File: config.mk
export PLATFORM = asap7
export DESIGN_NAME = load_store_unit
export DESIGN_NICKNAME = d
export VERILOG_FILES = /design/src/rtl/load_store_unit.sv
export SDC_FILE = /design/constraint.sdc
export NUM_CORES = 1
export LEC_CHECK = 0
export ABC_AREA = 1
export BUFFER_PORTS_ARGS = -buffer_cell BUFx2_ASAP7_75t_R
export CAP_MARGIN = 20
export CORE_AREA = 1.2 1.2 16.7 16.9
export CORNER = BC
export DETAILED_ROUTE_END_ITERATION = 12
export DIE_AREA = 0 0 17.9 18.1
export GPL_TIMING_DRIVEN = 0
export PLACE_DENSITY = 0.8
export SYNTH_ARGS = -nofsm -noshare
export SYNTH_HDL_FRONTEND = slang
export SYNTH_SLANG_ARGS = --single-unit
File: constraint.sdc
# times in ps, capacitances in fF
create_clock -name clk -period 305 [get_ports clk]
set_input_delay 0 -clock clk [delete_from_list [all_inputs] [get_ports clk]]
set_output_delay 0 -clock clk [all_outputs]
set_load 10 [all_outputs]
File: src/rtl/load_store_unit.sv
// load_store_unit: validates one load/store request at a time, drives OnChipDataMemory for a
// single ACCESS cycle and returns a registered, fault-annotated response to writeback.
module load_store_unit #(
  parameter int ADDR_WIDTH = 11,
  parameter int DATA_WIDTH = 64
) (
  input  logic                  clk,
  input  logic                  reset,
  input  logic                  req_valid,
  output logic                  req_ready,
  input  logic                  req_isStore,
  input  logic [2:0]            req_funct3,
  input  logic [63:0]           req_addr,
  input  logic [DATA_WIDTH-1:0] req_storeData,
  output logic                  resp_valid,
  input  logic                  resp_ready,
  output logic [DATA_WIDTH-1:0] resp_loadData,
  output logic                  resp_fault,
  output logic [1:0]            resp_faultCause,
  output logic [ADDR_WIDTH-1:0] mem_address,
  output logic [DATA_WIDTH-1:0] mem_writeData,
  output logic                  mem_signExtended,
  output logic [1:0]            mem_writeSize,
  output logic                  mem_writeEnable,
  input  logic [DATA_WIDTH-1:0] mem_readData
);

  typedef enum logic [1:0] {
    IDLE   = 2'd0,
    ACCESS = 2'd1,
    RESP   = 2'd2
  } state_e;

  // Cause codes in priority order: illegal funct3, misaligned, outside the memory.
  function automatic logic [1:0] check_fault(input logic is_store, input logic [2:0] f3,
                                             input logic [63:0] addr);
    logic [2:0] mask;
    logic [1:0] cause;
    case (f3[1:0])
      2'd0:    mask = 3'b000;
      2'd1:    mask = 3'b001;
      2'd2:    mask = 3'b011;
      default: mask = 3'b111;
    endcase
    if ((is_store && f3[2]) || (!is_store && (f3 == 3'b111))) begin
      cause = 2'd1;
    end else if ((addr[2:0] & mask) != 3'b000) begin
      cause = 2'd2;
    end else if (addr[63:ADDR_WIDTH] != '0) begin
      cause = 2'd3;
    end else begin
      cause = 2'd0;
    end
    return cause;
  endfunction

  state_e                  state_q, state_d;
  logic                    is_store_q, is_store_d;
  logic                    resp_valid_q, resp_valid_d;
  logic                    resp_fault_q, resp_fault_d;
  logic [1:0]              resp_cause_q, resp_cause_d;
  logic [DATA_WIDTH-1:0]   resp_data_q, resp_data_d;
  logic [ADDR_WIDTH-1:0]   mem_address_q, mem_address_d;
  logic [DATA_WIDTH-1:0]   mem_wdata_q, mem_wdata_d;
  logic                    mem_sext_q, mem_sext_d;
  logic [1:0]              mem_size_q, mem_size_d;
  logic                    mem_we_q, mem_we_d;
  logic                    req_fire_s;
  logic                    resp_fire_s;
  logic [1:0]              req_cause_s;

  always_comb begin
    req_ready   = (state_q == IDLE) || ((state_q == RESP) && resp_ready);
    req_fire_s  = req_valid && req_ready;
    resp_fire_s = resp_valid_q && resp_ready;
    req_cause_s = check_fault(req_isStore, req_funct3, req_addr);
  end

  // A new request may be taken from IDLE or from RESP in the same cycle the old response retires.
  always_comb begin
    state_d       = state_q;
    is_store_d    = is_store_q;
    resp_valid_d  = resp_valid_q;
    resp_fault_d  = resp_fault_q;
    resp_cause_d  = resp_cause_q;
    resp_data_d   = resp_data_q;
    mem_address_d = mem_address_q;
    mem_wdata_d   = mem_wdata_q;
    mem_sext_d    = mem_sext_q;
    mem_size_d    = mem_size_q;
    mem_we_d      = 1'b0;
    if (req_fire_s) begin
      if (req_cause_s == 2'd0) begin
        state_d       = ACCESS;
        is_store_d    = req_isStore;
        resp_valid_d  = 1'b0;
        mem_address_d = req_addr[ADDR_WIDTH-1:0];
        mem_size_d    = req_funct3[1:0];
        mem_we_d      = req_isStore;
        if (req_isStore) begin
          mem_wdata_d = req_storeData;
        end else begin
          mem_sext_d  = ~req_funct3[2];
        end
      end else begin
        state_d      = RESP;
        resp_valid_d = 1'b1;
        resp_fault_d = 1'b1;
        resp_cause_d = req_cause_s;
        resp_data_d  = '0;
      end
    end else begin
      case (state_q)
        IDLE: begin
          state_d = IDLE;
        end
        ACCESS: begin
          state_d      = RESP;
          resp_valid_d = 1'b1;
          resp_fault_d = 1'b0;
          resp_cause_d = 2'd0;
          resp_data_d  = is_store_q ? '0 : mem_readData;
        end
        RESP: begin
          if (resp_fire_s) begin
            state_d      = IDLE;
            resp_valid_d = 1'b0;
          end else begin
            state_d      = RESP;
          end
        end
        default: begin
          state_d      = IDLE;
          resp_valid_d = 1'b0;
        end
      endcase
    end
  end

  // State and output registers; reset drops the write strobe immediately.
  always_ff @(posedge clk or posedge reset) begin
    if (reset) begin
      state_q       <= IDLE;
      is_store_q    <= 1'b0;
      resp_valid_q  <= 1'b0;
      resp_fault_q  <= 1'b0;
      resp_cause_q  <= 2'd0;
      resp_data_q   <= '0;
      mem_address_q <= '0;
      mem_wdata_q   <= '0;
      mem_sext_q    <= 1'b0;
      mem_size_q    <= 2'd0;
      mem_we_q      <= 1'b0;
    end else begin
      state_q       <= state_d;
      is_store_q    <= is_store_d;
      resp_valid_q  <= resp_valid_d;
      resp_fault_q  <= resp_fault_d;
      resp_cause_q  <= resp_cause_d;
      resp_data_q   <= resp_data_d;
      mem_address_q <= mem_address_d;
      mem_wdata_q   <= mem_wdata_d;
      mem_sext_q    <= mem_sext_d;
      mem_size_q    <= mem_size_d;
      mem_we_q      <= mem_we_d;
    end
  end

  assign resp_valid       = resp_valid_q;
  assign resp_fault       = resp_fault_q;
  assign resp_faultCause  = resp_cause_q;
  assign resp_loadData    = resp_data_q;
  assign mem_address      = mem_address_q;
  assign mem_writeData    = mem_wdata_q;
  assign mem_signExtended = mem_sext_q;
  assign mem_writeSize    = mem_size_q;
  assign mem_writeEnable  = mem_we_q;

endmodule

==> results of run 1 <==
[flip-flops by register name (all words and copies together) (netlist names)]
signal,flops
is_store_q,1
resp_loadData,64
resp_fault,1
resp_faultCause,2
mem_writeSize,2
mem_writeData,64
resp_valid,1
mem_address,11
mem_writeEnable,1
state_q,2
mem_signExtended,1
[path summary, 6_finish.rpt]
| kind | start | end | slack [ps] | depth (start not counted) |
|---|---|---|---|---|
| setup / recovery | state_q[1]$_DFF_PP0_ | mem_writeData[19]$_DFFE_PP0P_ | 49 | 10 |
| hold / removal | reset | mem_writeData[14]$_DFFE_PP0P_ | 0.4 | 7 |
| setup reg to reg | state_q[1]$_DFF_PP0_ | mem_writeData[19]$_DFFE_PP0P_ | 49 | 10 |
| hold reg to reg | resp_loadData[24]$_DFFE_PP0P_ | resp_loadData[24]$_DFFE_PP0P_ | 38 | 1 |
| max in group asynchronous | reset | mem_writeData[37]$_DFFE_PP0P_ | 226 | 7 |
| min in group clk | req_addr[8] | mem_address[8]$_DFFE_PP0P_ | 1 | 7 |
[cell usage after synthesis (all sizes together)]
library cell and instances:
OR2 1, OA211 1, AND2 3, NAND2 101
NOR2 36, NAND3 65, OAI21 149, DFFASRHQN 150
BUF 59, AO21 3, TIEHI 1, NOR3 1
AND3 2, INV 224, OA21 2, OR4 65
AOI21 1
[metrics by stage]
stage                     power [mW]  hold slack (ps)  worst slack [ps]  instance area, µm²  instances
after floorplan               0.5840            2.490             24.09               126.0       1013
after global placement        0.6695            15.47            -68.08               154.5       1473
after detailed placement      0.6726            15.79             78.05               155.2       1475
after CTS                      1.443           -43.93             61.50               183.0       1811
after global routing           1.562          -0.4750             42.20               204.2       2102
final                          1.532           0.4073             48.69               204.2       2102
[critical path: stages, from the launching register on]
cell and delay [ps]:
DFFASRHQNx1_ASAP7_75t_R 48, OA21x2_ASAP7_75t_R 22, AND2x2_ASAP7_75t_R 21, NAND2x1_ASAP7_75t_R 18, INVx1_ASAP7_75t_R 15, NAND2x1_ASAP7_75t_R 24, BUFx6f_ASAP7_75t_R 23, BUFx4f_ASAP7_75t_R 23
OAI21x1_ASAP7_75t_R 12, NAND2x1_ASAP7_75t_R 13, BUFx2_ASAP7_75t_R 16
[layer usage]
| layer | part of all wire | vias up | global-route usage |
|---|---|---|---|
| M7 | 0 | - | 0 |
| M6 | 0 | 0 | 0 |
| M5 | 0.075 | 4 | 0.06149 |
| M4 | 0.16 | 325 | 0.05884 |
| M3 | 0.52 | 1593 | 0.2979 |
| M2 | 0.25 | 7001 | 0.2832 |
| M1 | - | 4745 | - |
[area by class of cell]
type	instances	area [µm²]
Fill cell	740	33.45
Buffer	59	4.739
Sequential cell	150	56.86
Tie cell	150	6.561
Clock buffer	22	4.257
Tap cell	114	3.324
Clock inverter	10	1.429
Inverter	224	9.827
Timing Repair Buffer	943	69.24
Multi-Input combinational cell	430	48.00
[power by group through the flow]
stage	registers, mW	clock network [mW]	logic (mW)
final	0.440	0.748	0.344
after CTS	0.441	0.738	0.265
after global routing	0.440	0.767	0.355
after floorplan	0.452	0	0.132
after global placement	0.453	0	0.216
after detailed placement	0.451	0	0.222
[cell families after synthesis]
logic type,synth area share
AND/OR/NAND/NOR,0.2505
flip-flops,0.4761
AO/OA/AOI/OAI,0.1514
other,0.0003662
buffers and inverters,0.1217
==> results.env, run 1 <==
INTERNAL_DISSIPATION_mW=1.005
COMBINATIONALPOWERSHARE=0.225
YS_FF_LATCH=150
GRT.OVERFLOW.TOTAL=0
CTS.CLK_SLEW.WORST_PATHS_PS=13
SYNTH_AREA_LEADER_CELL='DFFASRHQNx1_ASAP7_75t_R'
MIN_PATH_TYPE='input port to async pin'
REPORTED_LEAKAGE_POWER_nW=119.4
SWITCHINGPOWER_mW=0.5275
NUMCTSBUFFERS=17
MOST_FREQUENT_CELLS_IN_THE_LAYOUT='BUFx2_ASAP7_75t_R (985), INVx1_ASAP7_75t_R (223), DFFASRHQNx1_ASAP7_75t_R (150), TIEHIx1_ASAP7_75t_R (150), OAI21x1_ASAP7_75t_R (149)'
GRT_USE_TOTAL=0.1427
FRACTION_OF_LAYOUT_CELLS_WITH_A_SIZE_SUFFIX_ABOVE_1=0.5252
WORSTSETUPSTARTPOINTTYPE='flop'
FINAL_ANTENNA_NET_COUNT=0
GP_CONGESTION=0.5464
AREA_GROWTH_SYN_TO_LAYOUT_PCT=71.00
ROUTE.M4.WL_UM=761
TRITONCTS_CLOCK_TREE='done'
FLOORPLAN.ROWS=57
CTS_RESIZED=0
CTS-ROOT-TO-SINK-BUFFERS=2
VIAS_PER_CELL=6.502
DESIGN.DIE.AREA_UM2=324.0
LAYOUT_MIN_CYCLE_TIME_PS=256.3
SYNTH.TOP_CELL.AREA_SHARE=0.4761
NUM_ANTENNA_CELLS=0
FINAL_MIN_PERIOD_OVER_CLOCK_PERIOD=0.8404
ROUTED-VIA-COUNT=13670
NETLIST_AREA_UM2=119.4
CP.ARRIVAL_PS=304
FINALWIRELENGTH_UM=4899
RSZ0062_AT_GRT='no'
MAX_SLEW.WORST_PIN.SLEW_PS=172.6
GRT_FIRST_PASS_WIRELENGTH_UM=5840
DESIGN.CORE.AREA_UM2=237.7
ROOT_BUFFER_CELL='BUFx4_ASAP7_75t_R'
GRT_START_MAX_NET_PINS=56
DESIGN.FINAL.NETS=2175
FP.DIEW_UM=17.90
STATUS='finished clean'
MAX_FREQ_MHz=3902
M3_WIRELENGTH_UM=2541
WL_M2_UM=1229
WORSTSKEWPAIRLATENCY_PS=62
CRITICALPATHCATEGORY='flop to flop'
FINALHOLDVIOLATIONS=0
DR.PASS1.ITERS=4
SYNTH_AREA_LEADERS='DFFASRHQNx1_ASAP7_75t_R (48%), OAI21x1_ASAP7_75t_R (15%), NAND3x1_ASAP7_75t_R (8.7%)'
SETUP_VIOL=0
WORSTPATHREQUIRED_PS=352
SYNTHESIS.INSTANCES=864
FINAL.SETUP.TNS_PS=0
MAX_CAP_VIOLATIONS=0
FLOORPLAN.INITIALDENSITY=0.5025
H-TREE-DEPTH=4
MAX-VDD-IR-DROP_mV=5.284
AVGSYNTHCELLAREA_UM2=0.1382
SYNTH.DISTINCT_CELLS=21
LAYOUT_COMMONEST_CELL='BUFx2_ASAP7_75t_R'
BOUNDARYPINS=348
DRC=0
ENDPOINT_KIND='flop'
ROUTE.DETAILED.WL_PER_INST_UM=2.331
YOSYS_WARNINGS=1
POWER_FRAC_SEQ=0.287
CLOCK-SINKS=150
MAXSLEWHEADROOM=0.4607
DRC_VIOLATION_TOTAL_AFTER_THE_FIRST_TRITONROUTE_ITERATION=279
POWER.CLOCK.FRACTION=0.488
UTILIZATION=0.8593
POWER_SWITCHING_SHARE=0.3442
DIE_H_UM=18.10
CLOCK_SKEW_PS=3.162
POWER_PER_CELL_AREA_nW_PER_UM2=7503
FIRST_GLOBAL_VIAS=10990
CTS_POST_SETUP_BUFFERS_INSERTED=0
TOTAL_OF_HOLD_BUFFERS_INSERTED_AFTER_CLOCK_TREE_SYNTHESIS=304
MAX_SLEW_VIOLATION_COUNT=0
PLACE.DETAILED.HPWL_UM=2411
CRITPATHMAXFANOUT=10
SYNTH.YOSYS.SEQ_AREA_SHARE=0.4761
PORT-BUFFER-COUNT=346
Power figures use the tool's default switching activity.
==> run 2, diff against run 1 <==
clock period = 260 ps   (was 305 ps; I/O delays follow)
==> run 2 against run 1 <==
Against the previous run:
- clock-buffer cell count decreased by 4
- total power rose by 17%
- final area rose by 0.95%
- sequential share of layout area decreased by 0.26 points
- first-iteration DRC count increased by 6.5%
- core utilization rose by 0.82 points
- maximum frequency fell by 0.28%
- die area unchanged
- setup slack got worse by 46 ps
- cell count grew 0.48%
- global-route usage is 0.15 points higher
- critical path type unchanged
- critical endpoint is now mem_address[0]$_DFFE_PP0P_
==> results.env, run 2 (same netlist as run 1, synthesis figures left out) <==
SETUP_VIOL=0  # unchanged
TRITONCTS_CLOCK_TREE='done'  # unchanged
CTS-ROOT-TO-SINK-BUFFERS=2  # unchanged
FINAL_ANTENNA_NET_COUNT=0  # unchanged
ROUTED-VIA-COUNT=13700  # was 13.67k
NUMCTSBUFFERS=17  # unchanged
REPORTED_LEAKAGE_POWER_nW=120.1  # was 119.4 nW
H-TREE-DEPTH=4  # unchanged
AREA_GROWTH_SYN_TO_LAYOUT_PCT=72.62  # was 71.00%
CRITPATHMAXFANOUT=10  # unchanged
FLOORPLAN.ROWS=57  # unchanged
DR.PASS1.ITERS=5  # was 4
NUM_ANTENNA_CELLS=0  # unchanged
FP.DIEW_UM=17.90  # unchanged
MOST_FREQUENT_CELLS_IN_THE_LAYOUT='BUFx2_ASAP7_75t_R (993), INVx1_ASAP7_75t_R (223), DFFASRHQNx1_ASAP7_75t_R (150), TIEHIx1_ASAP7_75t_R (150), OAI21x1_ASAP7_75t_R (149)'  # was BUFx2_ASAP7_75t_R (985), INVx1_ASAP7_75t_R (223), DFFASRHQNx1_ASAP7_75t_R (150), TIEHIx1_ASAP7_75t_R (150), OAI21x1_ASAP7_75t_R (149)
FINISH.CELL_COUNT_WITHOUT_FILLERS=2112  # was 2102
ENDPOINT_KIND='flop'  # unchanged
WORSTSETUPSTARTPOINTTYPE='flop'  # unchanged
GRT_USE_TOTAL=0.1442  # was 0.1427
FINALHOLDVIOLATIONS=0  # unchanged
DESIGN.DIE.AREA_UM2=324.0  # unchanged
FINAL.SETUP.TNS_PS=0  # unchanged
MAX_SLEW.WORST_PIN.SLEW_PS=93.99  # was 172.6 ps
MAX_CAP_VIOLATIONS=0  # unchanged
FINAL_MIN_PERIOD_OVER_CLOCK_PERIOD=0.9886  # was 0.8404
ROOT_BUFFER_CELL='BUFx4_ASAP7_75t_R'  # unchanged
MAX-VDD-IR-DROP_mV=6.180  # was 5.284 mV
GP_CONGESTION=0.5528  # was 0.5464
LAYOUT_COMMONEST_CELL='BUFx2_ASAP7_75t_R'  # unchanged
FINALWIRELENGTH_UM=4938  # was 4899 µm
HOLDCRITSTARTPOINT='req_storeData[35]'
CTS.CLK_SLEW.WORST_PATHS_PS=15  # was 13 ps
RSZ0062_AT_GRT='no'  # unchanged
DRC_VIOLATION_TOTAL_AFTER_THE_FIRST_TRITONROUTE_ITERATION=297  # was 279
REG2REG_FROM='state_q[1]$_DFF_PP0_'  # unchanged
STATUS='finished clean'  # unchanged
POST-PLACE-CELLS=1476  # was 1475
POWER_PER_CELL_AREA_nW_PER_UM2=8689  # was 7503 nW/µm²
BOUNDARYPINS=348  # unchanged
MAX_SLEW_VIOLATION_COUNT=0  # unchanged
CTS_POST_SETUP_BUFFERS_INSERTED=0  # unchanged
PLACE.DETAILED.HPWL_UM=2424  # was 2411 µm
WORSTSKEWPAIRLATENCY_PS=62  # about the same
WORSTPATHREQUIRED_PS=318  # was 352 ps
ROUTE.DETAILED.WL_PER_INST_UM=2.338  # was 2.331 µm
TOTAL_POWER_mW=1.791  # was 1.532 mW
DP_WORST_SETUP_SLACK_PS=32.47  # was 78.05 ps
PORT-BUFFER-COUNT=346  # unchanged
REG2REG_SLACK_PS=3  # was 49 ps
LAYOUT_MIN_CYCLE_TIME_PS=257.0  # was 256.3 ps
VIAS_PER_CELL=6.487  # was 6.502
CRITICALPATHCATEGORY='flop to flop'  # unchanged
WORST_SETUP_PATH_STARTPOINT='state_q[1]$_DFF_PP0_'  # unchanged
GRT.OVERFLOW.TOTAL=0  # unchanged
SETUP_SLACK_PS=2.968  # was 48.69 ps
GRT_START_MAX_NET_PINS=50  # was 56
DIE_H_UM=18.10  # unchanged
GRT_FIRST_PASS_WIRELENGTH_UM=5878  # was 5840 µm
CP.ARRIVAL_PS=315  # was 304 ps
DESIGN.CORE.AREA_UM2=237.7  # unchanged
DRC=0  # unchanged
CLOCK-SINKS=150  # unchanged
DESIGN.FINAL.NETS=2185  # was 2175
MIN_PATH_TYPE='input port to flop'  # was input port to async pin
CLOCK_SKEW_PS=2.988  # was 3.162 ps
MAX_FREQ_MHz=3891  # was 3902 MHz
FLOORPLAN.INITIALDENSITY=0.5025  # unchanged
FRACTION_OF_LAYOUT_CELLS_WITH_A_SIZE_SUFFIX_ABOVE_1=0.5275  # was 0.5252
FIRST_GLOBAL_VIAS=10980  # was 10.99k
MAXSLEWHEADROOM=0.7063  # was 0.4607
run 2: changes by cell type in the layout (fill, tap and decap cells not counted), sizes merged:
cell | before | now
BUF | 1024 | 1030
INV | 232 | 231
CKINVDC | 2 | 7
run 2: final timing paths:
check	end	cells past startpoint
max reg2reg	mem_address[0]$_DFFE_PP0P_	10
min in group asynchronous	resp_loadData[25]$_DFFE_PP0P_	7
max	mem_address[0]$_DFFE_PP0P_	10
min reg2reg	resp_loadData[57]$_DFFE_PP0P_	1
max in group asynchronous	mem_writeSize[1]$_DFFE_PP0P_	8
min	mem_writeData[35]$_DFFE_PP0P_	7
run 2: critical path, cell delays in order, from the launching register on:
cell                     delay [ps]
DFFASRHQNx1_ASAP7_75t_R          48
OA21x2_ASAP7_75t_R               21
AND2x2_ASAP7_75t_R               21
NAND2x1_ASAP7_75t_R              18
NOR3x2_ASAP7_75t_R               24
BUFx3_ASAP7_75t_R                30
BUFx3_ASAP7_75t_R                27
NAND2x1_ASAP7_75t_R              14
BUFx2_ASAP7_75t_R                16
OAI21x1_ASAP7_75t_R               8
BUFx2_ASAP7_75t_R                15
run 2: per-stage QoR:
step / instance area, µm² / util / hold slack, ps
after floorplan: 126.0 / - / 2.490
after global routing: 206.2 / 0.8674 / 0.9207
after CTS: 184.4 / 0.7757 / -44.62
after detailed placement: 155.5 / 0.6542 / 14.22
after global placement: 154.5 / 0.6501 / 15.45
final: 206.2 / 0.8674 / 1.388
run 2: final cells by class:
| class | count | area, µm² |
|---|---|---|
| clock inverters | 14 | 3.047 |
| fillers | 793 | 31.51 |
| inverters | 224 | 9.827 |
| multi-input cells | 430 | 48.00 |
| tie cells | 150 | 6.561 |
| clock buffers | 18 | 3.601 |
| flip-flops and latches | 150 | 56.86 |
| plain buffers | 59 | 4.739 |
| well taps | 114 | 3.324 |
| repair buffers | 953 | 70.22 |
run 2: report_power, final:
part | internal [mW] | switching, mW | total [mW]
Sequential | 0.511 | 0.00517 | 0.516
Combinational | 0.189 | 0.221 | 0.410
Clock | 0.436 | 0.429 | 0.866
Total | 1.14 | 0.655 | 1.79
run 2: per-layer routing:
metal	routed length [µm]	global-route usage	part of all wire
M3	2636	0.3084	0.53
M7	0	0	0
M2	1263	0.2862	0.26
M4	719	0.05668	0.15
M6	0	0	0
M5	318	0.05546	0.064
run 2: what timing repair did:
action / in CTS / in global routing
hold endpoints to repair: 260 / 87
hold buffers: 305 / 299
gates resized for setup: 0 / 0
==> run 3, diff against run 2 <==
ABC_AREA = unset   (was 1)
CORE_AREA = 1.2 1.2 15.5 15.7   (was 1.2 1.2 16.7 16.9)
DIE_AREA = 0 0 16.7 16.9   (was 0 0 17.9 18.1)
==> run 3 against run 2 <==
Against the previous run:
- sequential power fell by 5.0%
- clock power fell by 2%
- clock-buffer cell count rose by 1
- flip-flop and latch count did not move
- worst hold slack improved by 0.48 ps
- first-iteration DRC count rose by 24%
- die area fell by 13%
- area after synthesis fell by 18%
- critical path depth fell by 2
- critical path type unchanged
- largest cell class unchanged
==> results.env, run 3 <==
FINAL.SETUP.TNS_PS=0  # unchanged
SYNTH.TOP_CELL.AREA_SHARE=0.5784  # was 0.4761
MAXSLEWHEADROOM=0.5326  # was 0.7063
PORT-BUFFER-COUNT=347  # was 346
CP.ARRIVAL_PS=309  # was 315 ps
AREA_GROWTH_SYN_TO_LAYOUT_PCT=83.60  # was 72.62%
WORSTSKEWPAIRLATENCY_PS=62  # about the same
RSZ0062_AT_GRT='no'  # unchanged
SYNTH_AREA_LEADER_CELL='DFFASRHQNx1_ASAP7_75t_R'  # unchanged
SYNTHESIS.INSTANCES=642  # was 864
MAX_SLEW.WORST_PIN.SLEW_PS=149.6  # was 93.99 ps
ROUTE.DETAILED.WL_PER_INST_UM=2.437  # was 2.338 µm
ENDPOINT_KIND='flop'  # unchanged
REPORTED_LEAKAGE_POWER_nW=103.9  # was 120.1 nW
SYNTH_MOST_COMMON_CELL='INVx1_ASAP7_75t_R'  # unchanged
ROUTED-VIA-COUNT=12480  # was 13.70k
NUMCTSBUFFERS=17  # unchanged
SYNTH.DISTINCT_CELLS=27  # was 21
SETUP_SLACK_PS=7.026  # was 2.968 ps
POSTSYNTH.TOPFLOPCELL='DFFASRHQNx1_ASAP7_75t_R'  # unchanged
MAX_CAP_VIOLATIONS=0  # unchanged
GRT_USE_TOTAL=0.1438  # was 0.1442
DESIGN.FINAL.NETS=1919  # was 2185
CTS-ROOT-TO-SINK-BUFFERS=2  # unchanged
PLACE.DETAILED.HPWL_UM=2251  # was 2424 µm
MAX_FREQ_MHz=3953  # was 3891 MHz
LAYOUT_COMMONEST_CELL='BUFx2_ASAP7_75t_R'  # unchanged
NUM_ANTENNA_CELLS=0  # unchanged
AVGSYNTHCELLAREA_UM2=0.1531  # was 0.1382 µm²
ASYNC_FLOP_SHARE=1.000  # unchanged
STATUS='finished clean'  # unchanged
FINALHOLDVIOLATIONS=0  # unchanged
SYNTH_COMMON_CELLS='INVx1_ASAP7_75t_R (154), DFFASRHQNx1_ASAP7_75t_R (150), OR4x1_ASAP7_75t_R (92)'  # was INVx1_ASAP7_75t_R (224), DFFASRHQNx1_ASAP7_75t_R (150), OAI21x1_ASAP7_75t_R (149)
FRACTION_OF_LAYOUT_CELLS_WITH_A_SIZE_SUFFIX_ABOVE_1=0.6288  # was 0.5275
YS_FF_LATCH=150  # unchanged
LAYOUT_MIN_CYCLE_TIME_PS=253.0  # was 257.0 ps
CLOCK-SINKS=150  # unchanged
NETLIST_AREA_UM2=98.31  # was 119.4 µm²
H-TREE-DEPTH=4  # unchanged
CTS.CLK_SLEW.WORST_PATHS_PS=12  # was 15 ps
DIE_H_UM=16.90  # was 18.10 µm
POWER_PER_CELL_AREA_nW_PER_UM2=9342  # was 8689 nW/µm²
CTS_RESIZED=0  # unchanged
SYNTH_AREA_LEADERS='DFFASRHQNx1_ASAP7_75t_R (58%), OR4x1_ASAP7_75t_R (9.6%), OA21x2_ASAP7_75t_R (8.3%)'  # was DFFASRHQNx1_ASAP7_75t_R (48%), OAI21x1_ASAP7_75t_R (15%), NAND3x1_ASAP7_75t_R (8.7%)
CTS_POST_SETUP_BUFFERS_INSERTED=0  # unchanged
GRT_START_MAX_NET_PINS=42  # was 50
MIN_PATH_TYPE='input port to flop'  # unchanged
YOSYS_WARNINGS=1  # unchanged
GRT_FIRST_PASS_WIRELENGTH_UM=5187  # was 5878 µm
FLOORPLAN.ROWS=53  # was 57
DP_WORST_SETUP_SLACK_PS=30.86  # was 32.47 ps
GP_CONGESTION=0.5729  # was 0.5528
FIRST_GLOBAL_VIAS=9697  # was 10.98k
DRC=0  # unchanged
CRITICALPATHCATEGORY='flop to flop'  # unchanged
FINAL_MIN_PERIOD_OVER_CLOCK_PERIOD=0.9730  # was 0.9886
TRITONCTS_CLOCK_TREE='done'  # unchanged
GRT.OVERFLOW.TOTAL=0  # unchanged
ROOT_BUFFER_CELL='BUFx4_ASAP7_75t_R'  # unchanged
SYNTH.YOSYS.SEQ_AREA_SHARE=0.5784  # was 0.4761
DRC_VIOLATION_TOTAL_AFTER_THE_FIRST_TRITONROUTE_ITERATION=369  # was 297
MAX_SLEW_VIOLATION_COUNT=0  # unchanged
SETUP_VIOL=0  # unchanged
DR.PASS1.ITERS=4  # was 5
MAX-VDD-IR-DROP_mV=6.486  # was 6.180 mV
FLOORPLAN.INITIALDENSITY=0.4819  # was 0.5025
FINAL_ANTENNA_NET_COUNT=0  # unchanged
WORSTSETUPSTARTPOINTTYPE='flop'  # unchanged
WORSTPATHREQUIRED_PS=316  # was 318 ps
CLOCK_SKEW_PS=3.209  # was 2.988 ps
FP.DIEW_UM=16.70  # was 17.90 µm
CRITPATHMAXFANOUT=10  # unchanged
BOUNDARYPINS=348  # unchanged
DESIGN.CORE.AREA_UM2=204.0  # was 237.7 µm²
VIAS_PER_CELL=6.789  # was 6.487
FINALWIRELENGTH_UM=4479  # was 4938 µm
DESIGN.DIE.AREA_UM2=282.2  # was 324.0 µm²
MOST_FREQUENT_CELLS_IN_THE_LAYOUT='BUFx2_ASAP7_75t_R (945), INVx1_ASAP7_75t_R (153), DFFASRHQNx1_ASAP7_75t_R (150), TIEHIx1_ASAP7_75t_R (150), OR4x1_ASAP7_75t_R (92)'  # was BUFx2_ASAP7_75t_R (993), INVx1_ASAP7_75t_R (223), DFFASRHQNx1_ASAP7_75t_R (150), TIEHIx1_ASAP7_75t_R (150), OAI21x1_ASAP7_75t_R (149)
## run 3: kinds of logic (layout without fill, tap and decap cells)
logic type | after synthesis | after routing | synth area share
flip-flops | 150 | 150 | 0.5784
buffers and inverters | 207 | 1148 | 0.1164
AND/OR/NAND/NOR | 124 | 124 | 0.1262
AO/OA/AOI/OAI | 160 | 160 | 0.1786
other | 1 | 150 | 0.0004449
## run 3: final timing paths
check / from / cells past startpoint / to / slack [ps]
setup / recovery: state_q[1]$_DFF_PP0_ / 8 / mem_writeData[55]$_DFFE_PP0P_ / 7
hold / removal: req_addr[28] / 6 / state_q[0]$_DFF_PP0_ / 2
setup reg to reg: state_q[1]$_DFF_PP0_ / 8 / mem_writeData[55]$_DFFE_PP0P_ / 7
hold reg to reg: mem_address[3]$_DFFE_PP0P_ / 2 / mem_address[3]$_DFFE_PP0P_ / 49
max in group asynchronous: reset / 10 / mem_writeData[4]$_DFFE_PP0P_ / 156
min in group asynchronous: reset / 8 / resp_loadData[12]$_DFFE_PP0P_ / 13
## run 3: what timing repair did
| item | 4_1_cts | 5_1_grt |
|---|---|---|
| hold buffers | 259 | 300 |
| hold endpoints to repair | 223 | 130 |
| endpoints found under the setup margin | 0 | 0 |
## run 3: critical path, cell delays in order, from the launching register on
cell and delay (ps):
DFFASRHQNx1_ASAP7_75t_R 56, OA211x2_ASAP7_75t_R 34, OAI21x1_ASAP7_75t_R 18, OR3x1_ASAP7_75t_R 23, BUFx2_ASAP7_75t_R 23, BUFx2_ASAP7_75t_R 30, OR4x1_ASAP7_75t_R 30, BUFx2_ASAP7_75t_R 15
OA21x2_ASAP7_75t_R 12
## run 3: where the power goes
part / internal [mW] / switching (mW) / total [mW] / leakage (nW)
Combinational: 0.189 / 0.158 / 0.347 / 84.2
Clock: 0.444 / 0.405 / 0.849 / 4.65
Sequential: 0.485 / 0.00553 / 0.490 / 15.0
Total: 1.12 / 0.568 / 1.69 / 104
## run 3: stage by stage
| stage | instance area, µm² | power, mW | util | cells | hold WS [ps] |
|---|---|---|---|---|---|
| after floorplan | 104.8 | 0.6001 | - | 791 | 5.356 |
| after global placement | 133.2 | 0.6827 | 0.6531 | 1244 | 16.94 |
| after detailed placement | 134.2 | 0.6906 | 0.6579 | 1247 | 17.18 |
| after CTS | 158.6 | 1.576 | 0.7776 | 1538 | -32.70 |
| after global routing | 180.5 | 1.719 | 0.8848 | 1838 | 0.4500 |
| final | 180.5 | 1.686 | 0.8848 | 1838 | 1.873 |
## run 3: per-layer routing
metal	vias to the layer above	GRT usage	routed length, µm
M1	4234	-	-
M2	6309	0.2872	1123
M3	1677	0.2859	2253
M4	258	0.09105	845
M5	0	0.04465	256
M6	0	0	0
M7	-	0	0
## run 3: area by class of cell
cell class | instances | area, µm²
clock buffer | 19 | 3.776
multi-input combinational | 284 | 29.96
sequential | 150 | 56.86
inverter | 154 | 6.765
fill | 632 | 23.50
clock inverter | 13 | 1.764
tie | 150 | 6.561
timing repair buffer | 909 | 67.01
buffer | 53 | 4.709
tap | 106 | 3.091
